`src/rtl/olivia_imem_loader.sv`:
```
// Byte-stream program loader: length-prefixed stream packed big-endian into 32-bit
// instruction words. Define OLIVIA_LOADER_CSUM_EN to require a trailing XOR checksum byte.
module olivia_imem_loader #(
  parameter int unsigned DEPTH_WORDS = 16,
  parameter int unsigned ADDR_W      = 6
) (
  input  logic              CLK,
  input  logic              RST,
  input  logic              byte_valid,
  input  logic [7:0]        byte_data,
  output logic              byte_ready,
  input  logic              reload,
  output logic              im_we,
  output logic [ADDR_W-1:0] im_addr,
  output logic [31:0]       im_wdata,
  output logic              cpu_rst,
  output logic              done,
  output logic              err,
  output logic [2:0]        dbg_state
);

  localparam int unsigned IDX_W = $clog2(DEPTH_WORDS + 1);

  // Handshake: a byte moves on a CLK edge where byte_valid and byte_ready are both 1;
  // the source must hold byte_data stable while byte_valid=1 and byte_ready=0.
  typedef enum logic [2:0] {
    S_LEN   = 3'd0,
    S_DATA  = 3'd1,
    S_WRITE = 3'd2,
`ifdef OLIVIA_LOADER_CSUM_EN
    S_CSUM  = 3'd3,
`endif
    S_DONE  = 3'd4,
    S_ERR   = 3'd5
  } state_t;

  state_t             state_q, state_d;
  logic [IDX_W-1:0]   idx_q, idx_d, len_q, len_d;
  logic [IDX_W-1:0]   idx_nxt;
  logic [1:0]         bcnt_q, bcnt_d;
  logic [23:0]        word_q, word_d;
  logic               byte_ready_q, byte_ready_d;
  logic               im_we_q, im_we_d;
  logic [ADDR_W-1:0]  im_addr_q, im_addr_d;
  logic [31:0]        im_wdata_q, im_wdata_d;
  logic               cpu_rst_q, cpu_rst_d;
  logic               done_q, done_d;
  logic               err_q, err_d;
  logic               fire;
`ifdef OLIVIA_LOADER_CSUM_EN
  logic [7:0]         csum_q, csum_d;
`endif

  assign fire    = byte_valid & byte_ready_q;
  assign idx_nxt = idx_q + IDX_W'(1);

  always_comb begin
    state_d    = state_q;
    idx_d      = idx_q;
    len_d      = len_q;
    bcnt_d     = bcnt_q;
    word_d     = word_q;
    im_addr_d  = im_addr_q;
    im_wdata_d = im_wdata_q;
`ifdef OLIVIA_LOADER_CSUM_EN
    csum_d     = csum_q;
`endif
    case (state_q)
      S_LEN: begin
        if (fire) begin
          if (byte_data != 8'd0 && 32'(byte_data) <= DEPTH_WORDS) begin
            state_d = S_DATA;
            len_d   = IDX_W'(byte_data);
            idx_d   = '0;
            bcnt_d  = 2'd0;
`ifdef OLIVIA_LOADER_CSUM_EN
            csum_d  = 8'd0;
`endif
          end else begin
            state_d = S_ERR;
          end
        end
      end
      S_DATA: begin
        if (fire) begin
          word_d = {word_q[15:0], byte_data};
          bcnt_d = bcnt_q + 2'd1;
`ifdef OLIVIA_LOADER_CSUM_EN
          csum_d = csum_q ^ byte_data;
`endif
          // The fourth byte completes the word; present it on the write port next cycle.
          if (bcnt_q == 2'd3) begin
            state_d    = S_WRITE;
            im_wdata_d = {word_q, byte_data};
            im_addr_d  = ADDR_W'({idx_q, 2'b00});
          end
        end
      end
      S_WRITE: begin
        idx_d = idx_nxt;
        if (idx_nxt == len_q) begin
`ifdef OLIVIA_LOADER_CSUM_EN
          state_d = S_CSUM;
`else
          state_d = S_DONE;
`endif
        end else begin
          state_d = S_DATA;
        end
      end
`ifdef OLIVIA_LOADER_CSUM_EN
      S_CSUM: begin
        if (fire) state_d = (byte_data == csum_q) ? S_DONE : S_ERR;
      end
`endif
      S_DONE, S_ERR: begin
        if (reload) state_d = S_LEN;
      end
      default: state_d = S_ERR;
    endcase

    // Outputs are registered copies of what the next state implies.
`ifdef OLIVIA_LOADER_CSUM_EN
    byte_ready_d = (state_d == S_LEN) || (state_d == S_DATA) || (state_d == S_CSUM);
`else
    byte_ready_d = (state_d == S_LEN) || (state_d == S_DATA);
`endif
    im_we_d   = (state_d == S_WRITE);
    cpu_rst_d = (state_d != S_DONE);
    done_d    = (state_d == S_DONE);
    err_d     = (state_d == S_ERR);
  end

  always_ff @(posedge CLK) begin
    if (!RST) begin
      state_q      <= S_LEN;
      idx_q        <= '0;
      len_q        <= '0;
      bcnt_q       <= 2'd0;
      word_q       <= 24'd0;
      byte_ready_q <= 1'b0;
      im_we_q      <= 1'b0;
      im_addr_q    <= '0;
      im_wdata_q   <= 32'd0;
      cpu_rst_q    <= 1'b1;
      done_q       <= 1'b0;
      err_q        <= 1'b0;
`ifdef OLIVIA_LOADER_CSUM_EN
      csum_q       <= 8'd0;
`endif
    end else begin
      state_q      <= state_d;
      idx_q        <= idx_d;
      len_q        <= len_d;
      bcnt_q       <= bcnt_d;
      word_q       <= word_d;
      byte_ready_q <= byte_ready_d;
      im_we_q      <= im_we_d;
      im_addr_q    <= im_addr_d;
      im_wdata_q   <= im_wdata_d;
      cpu_rst_q    <= cpu_rst_d;
      done_q       <= done_d;
      err_q        <= err_d;
`ifdef OLIVIA_LOADER_CSUM_EN
      csum_q       <= csum_d;
`endif
    end
  end

  assign byte_ready = byte_ready_q;
  assign im_we      = im_we_q;
  assign im_addr    = im_addr_q;
  assign im_wdata   = im_wdata_q;
  assign cpu_rst    = cpu_rst_q;
  assign done       = done_q;
  assign err        = err_q;
  assign dbg_state  = state_q;

endmodule

```
`config.mk`:
```
export PLATFORM = ihp-sg13g2
export DESIGN_NAME = olivia_imem_loader
export DESIGN_NICKNAME = d
export VERILOG_FILES = /design/src/rtl/olivia_imem_loader.sv
export SDC_FILE = /design/constraint.sdc
export NUM_CORES = 1
export LEC_CHECK = 0
export BUFFER_PORTS_ARGS = -buffer_cell sg13g2_buf_2
export CAP_MARGIN = 20
export CORE_MARGIN = 24
export CORE_UTILIZATION = 60
export DETAILED_ROUTE_END_ITERATION = 10
export PLACE_DENSITY = 0.87
export SYNTH_ARGS = -nofsm -noshare
export SYNTH_HDL_FRONTEND = slang
export SYNTH_SLANG_ARGS = --single-unit
export TNS_END_PERCENT = 10
```
`constraint.sdc`:
```
create_clock -name CLK -period 2.8 [get_ports CLK]
set_input_delay 0.14 -clock CLK [delete_from_list [all_inputs] [get_ports CLK]]
set_output_delay 0.14 -clock CLK [all_outputs]
set_load 0.02 [all_outputs]
```
## Word-level counts from Yosys, hierarchy flattened

Cells that the tools add are included.

| storage, ports and cells | value |
|---|---|
| bits in read-only memories | 0 |
| memories | 0 |
| bits of input ports | 12 |
| bits in latches | 0 |
| register bits | 80 |
| bits in writable memories | 0 |
| output and inout bits | 46 |

| cells by class | value |
|---|---|
| equal/unequal tests | 14 |
| $add $sub $neg | 2 |
| multiplexer cells | 14 |
| $mul | 0 |
| magnitude comparators | 1 |
| bitwise operators | 1 |
| reduce and logical (&&, ||, !) cells | 13 |
| shift-type cells | 0 |
| div/mod/pow operators | 0 |

Operators with widths:

| kind | count |
|---|---|
| $mux 3 | 6 |
| $eq 3x3->1 const B | 4 |
| $pmux 3 s4 | 1 |
| $mux 5 | 2 |
| $pmux 5 s2 | 1 |
| $reduce_and 3->1 | 3 |
| $le 8x5->1 const B | 1 |
| $reduce_bool 8->1 | 1 |
| $eq 3x1->1 const B | 2 |
| $eq 3x2->1 const B | 2 |
| $logic_not 3->1 | 2 |
| $mux 2 | 3 |
| $ne 2x2->1 const B | 3 |
| $add 5x1->5 const B | 1 |
| $eq 5x5->1 | 1 |
| $pmux 2 s2 | 1 |
| $reduce_and 4->1 | 1 |
| $reduce_bool 2->1 | 2 |
| $ne 3x3->1 const B | 1 |
| $add 2x1->2 const B | 1 |
| $eq 2x2->1 const B | 1 |
| $reduce_and 2->1 | 1 |
| $reduce_or 2->1 | 1 |
| $and 1x1->1 | 1 |
| other kinds (2) | 2 |

## Longest topological paths before layout

| depth | value |
|---|---|
| word-level depth | 7 |
| mapped depth | 8 |

## Least setup slack after synthesis

No wires, ideal clock.

| timing path | value |
|---|---|
| path type | reg2reg |
| from | reg state_q[2] (netlist: dbg_state[2]) |
| to | reg len_q[1] |
| setup time | 0.117 ns |
| path buffers | 1 |
| arrival time | 0.992 ns |
| path slack | 1.691 ns |
| stages on the path, launching flop included | 7 |
| cells stage by stage | dfrbpq_1 nand3b_1 or3_1 nand3b_1 buf_4 mux2_1 and2_1 |

| on the way | value |
|---|---|
| longest elaborated chain between the ends | 2 |

RTL lines:

| what | RTL line | source |
|---|---|---|
| start, declared | 37 | `state_t state_q, state_d;` |
| start signal, assigned | 152 | `state_q <= state_d;` |
| $logic_not 3->1 | 68 | `case (state_q)` |
| $reduce_and 3->1 (no source line) | -- |  |
| end signal, assigned | 154 | `len_q <= len_d;` |
| end, declared | 38 | `logic [IDX_W-1:0] idx_q, idx_d, len_q, len_d;` |

No other way between the ends.
A chain may end at the register's enable or synchronous reset.

## Worst setup path in the final report

| timing path | value |
|---|---|
| from | reg state_q[2] (netlist: dbg_state[2]) |
| to | reg im_wdata_q[19] (netlist: im_wdata[19]) |

| on the way | value |
|---|---|
| longest elaborated chain between the ends | 2 |

RTL lines:

| what | RTL line | source |
|---|---|---|
| $eq 3x1->1 | 68 |  |
| $reduce_and 3->1 (no source line) | -- |  |
| end signal, assigned | 160 | `im_wdata_q <= im_wdata_d;` |
| end, declared | 45 | `logic [31:0] im_wdata_q, im_wdata_d;` |

No other way between the ends.

==> impl_metrics.csv <==
group,metric,value,unit
outcome,status,"finished, violations left",
outcome,violations,"fanout limit",
logic_synthesis,ys_top_cells_by_count,"dfrbpq_1 (79), inv_1 (41), a21oi_1 (37), a22oi_1 (37), nand2_1 (31)",
floorplan,taps,0,
cells_and_area,num_antenna_cells,0,
clocking,worstSkewPairLatency,0.33,ns
setup_path,cp.arrival,1.75,ns
clocking,cts-hold-fix-buffers,3,
place,pre_cts_slack,1.291,ns
clocking,postCtsSetupBuffers,0,
detailed_routing,wl_metal3,5223,um
place,place_congestion,0.4884,
cells_and_area,multi_input_area,0.001980,mm2
clocking,path_clk_slew,0.03,ns
setup_path,cp-end-kind,"register",
global_route,antenna_found_initial,0,
logic_synthesis,synth_top_area_share,60.73,%
clocking,cts_resized,0,
floorplan,dieHeight,151.1,um
min_path,hold_path_class,"input port to register",
timing,setup-tns-final,0,ns
setup_path,path_max_fanout,8,
timing,setup_violations,0,
floorplan,fp.dieW,151.1,um
clocking,h-tree-depth,4,
global_route,grt_start_max_net_pins,17,
cells_and_area,fillCellCount,429,
clocking,cts_root_buf,"buf_4",
cells_and_area,area_delta_synth_final,22.89,%
floorplan,rows,26,
logic_synthesis,synth_area_leader_cell,"dfrbpq_1",
logic_synthesis,synth_cell_types,33,
logic_synthesis,ys.flop_type,"dfrbpq_1",
logic_synthesis,synth-seq-cells,79,
cells_and_area,post-route-util,77.59,%
timing,whs,0.01496,ns
pwr,powerDensity,296.2,mW/mm2
detailed_routing,drt_pre_antenna_iters,4,
detailed_routing,wl_metal2,6151,um
timing,clock.fmax,652.2,MHz
timing,postLayoutSetupSlackWorst,1.267,ns
clocking,cts_made_buffers,17,
timing,tightest_slew,0.3464,ns
pwr,vdd_ir_drop_max,0.003518,V
place,portBuffers,55,
setup_path,critPathKind,"register to register",
timing,max-slew-margin-rel,86.18,%
cells_and_area,drive_gt1_share,14.90,%
detailed_routing,drc,0,
detailed_routing,wl_metal4,277,um
logic_synthesis,synth_area_leaders,"dfrbpq_1 (61%), a22oi_1 (6.3%), a21oi_1 (5.3%)",
logic_synthesis,ys_seq_area_share,60.73,%
timing,drv_fanout,1,
global_route,grt_pass1_vias,2994,
timing,maxSlewViolCount,0,
floorplan,coreArea,0.01010,mm2
timing,fin_skew,0.005346,ns
floorplan,die_area,0.02282,mm2
timing,rsz0062_at_grt,"false",
logic_synthesis,syn_inst,350,
cells_and_area,ff_latch_area,0.003870,mm2
detailed_routing,ant_nets,0,
setup_path,required,3.01,ns
detailed_routing,drtIter0Drc,225,
logic_synthesis,syn-cell-area,0.006374,mm2
detailed_routing,drt-wirelength-per-cell,22.85,um
clocking,cts_tree,"done",
pwr,p_leak,185.0,nW
global_route,grt_overflow,0,
logic_synthesis,synth_area_per_cell,18.21,um2
timing,finalHoldViolations,0,
timing,period_share,54.76,%
detailed_routing,vias,2813,
global_route,grt_usage,7.460,%
run,maxCapViolCount,0,
logic_synthesis,ys_warn_count,1,
floorplan,ios,58,
setup_path,critPathLaunchType,"register",
place,place_hpwl,9008,um
clocking,clockBufferDepth,2,
logic_synthesis,yosysMostFrequentCell,"dfrbpq_1",
global_route,grt_pass1_wl,18870,um
detailed_routing,viasPerCell,5.516,
timing,min_period,1.533,ns
detailed_routing,finalWirelength,11650,um
floorplan,initial_core_util,63.14,%
clocking,clock-sinks,79,
cells_and_area,final_nets,523,
==> area by class of cell <==
class	count	area share, %
tie	81	7.505
sequential	79	49.41
clock inverter	1	0.06949
clock buffer	17	5.003
inverter	41	2.849
multi-input combinational	203	25.27
timing repair buffer	88	9.891
==> layout by cell type (no fill, tap or decap), types with 3 or more instances in the layout <==
| cell type | synthesis | layout |
|---|---|---|
| a21oi_1 | 37 | 37 |
| a221oi_1 | 3 | 3 |
| a22oi_1 | 37 | 37 |
| and2_1 | 14 | 14 |
| buf_1 | 11 | 29 |
| buf_2 | 6 | 55 |
| buf_8 | 4 | 16 |
| dfrbpq_1 | 79 | 79 |
| dlygate4sd3_1 | 0 | 4 |
| inv_1 | 41 | 42 |
| mux2_1 | 5 | 5 |
| nand2_1 | 31 | 31 |
| nand2b_1 | 5 | 5 |
| nand3_1 | 4 | 4 |
| nand3b_1 | 4 | 4 |
| nor2_1 | 8 | 8 |
| nor2b_1 | 4 | 4 |
| nor3_1 | 6 | 6 |
| o21ai_1 | 29 | 29 |
| tiehi | 1 | 79 |
| xnor2_1 | 3 | 3 |
==> per-stage QoR <==
step | instances | cell area (um2) | power (mW)
2_1_floorplan | 429 | 6947 | 1.601
6_report | 510 | 7833 | 2.320
5_1_grt | 510 | 7833 | 2.383
4_1_cts | 509 | 7816 | 2.326
3_5_place_dp | 488 | 7370 | 1.625
3_3_place_gp | 488 | 7370 | 1.623
==> layer usage <==
layer,vias up,global-route usage (%),part of all wire (%)
Metal1,1493,-,-
Metal5,-,0,0
Metal3,61,11.83,45
Metal4,0,0.06153,2.4
Metal2,1259,18.74,53
==> state kept, by name (all words and copies together), names as in the netlist, 2 cells and up <==
register   cells
idx_q          5
dbg_state      3
im_wdata      32
word_q        24
bcnt_q         2
len_q          5
im_addr        4
==> final timing paths <==
kind	from	endpoint	slack (ns)	depth (start not counted)
worst min-delay path	byte_data[3]	word_q[3]	0.01	3
worst max-delay path	dbg_state[2]	im_wdata[19]	1.27	8
worst min register to register	im_wdata[28]	im_wdata[28]	0.30	2
worst max register to register	dbg_state[2]	im_wdata[19]	1.27	8
==> report_power, final <==
group          total, mW  switching [mW]  internal, mW
Combinational     0.0796          0.0575        0.0220
Clock              0.703           0.272         0.431
Sequential          1.54         0.00377          1.53
Total               2.32           0.333          1.99
==> critical path: stages (launching register included) <==
cell	delay, ns
dfrbpq_1	0.23
nand3b_1	0.21
nor3_2	0.15
and2_1	0.20
buf_1	0.14
buf_1	0.15
buf_1	0.19
a22oi_1	0.11
inv_1	0.04
==> cell families after synthesis <==
family	share of synthesized area, %
XOR/XNOR	0.9111
AO/OA/AOI/OAI	16.58
other	0.2278
flip-flops	60.73
multiplexers	1.424
buffers and inverters	8.001
AND/OR/NAND/NOR	12.13
Note: power is estimated with default switching activity, not from simulation.
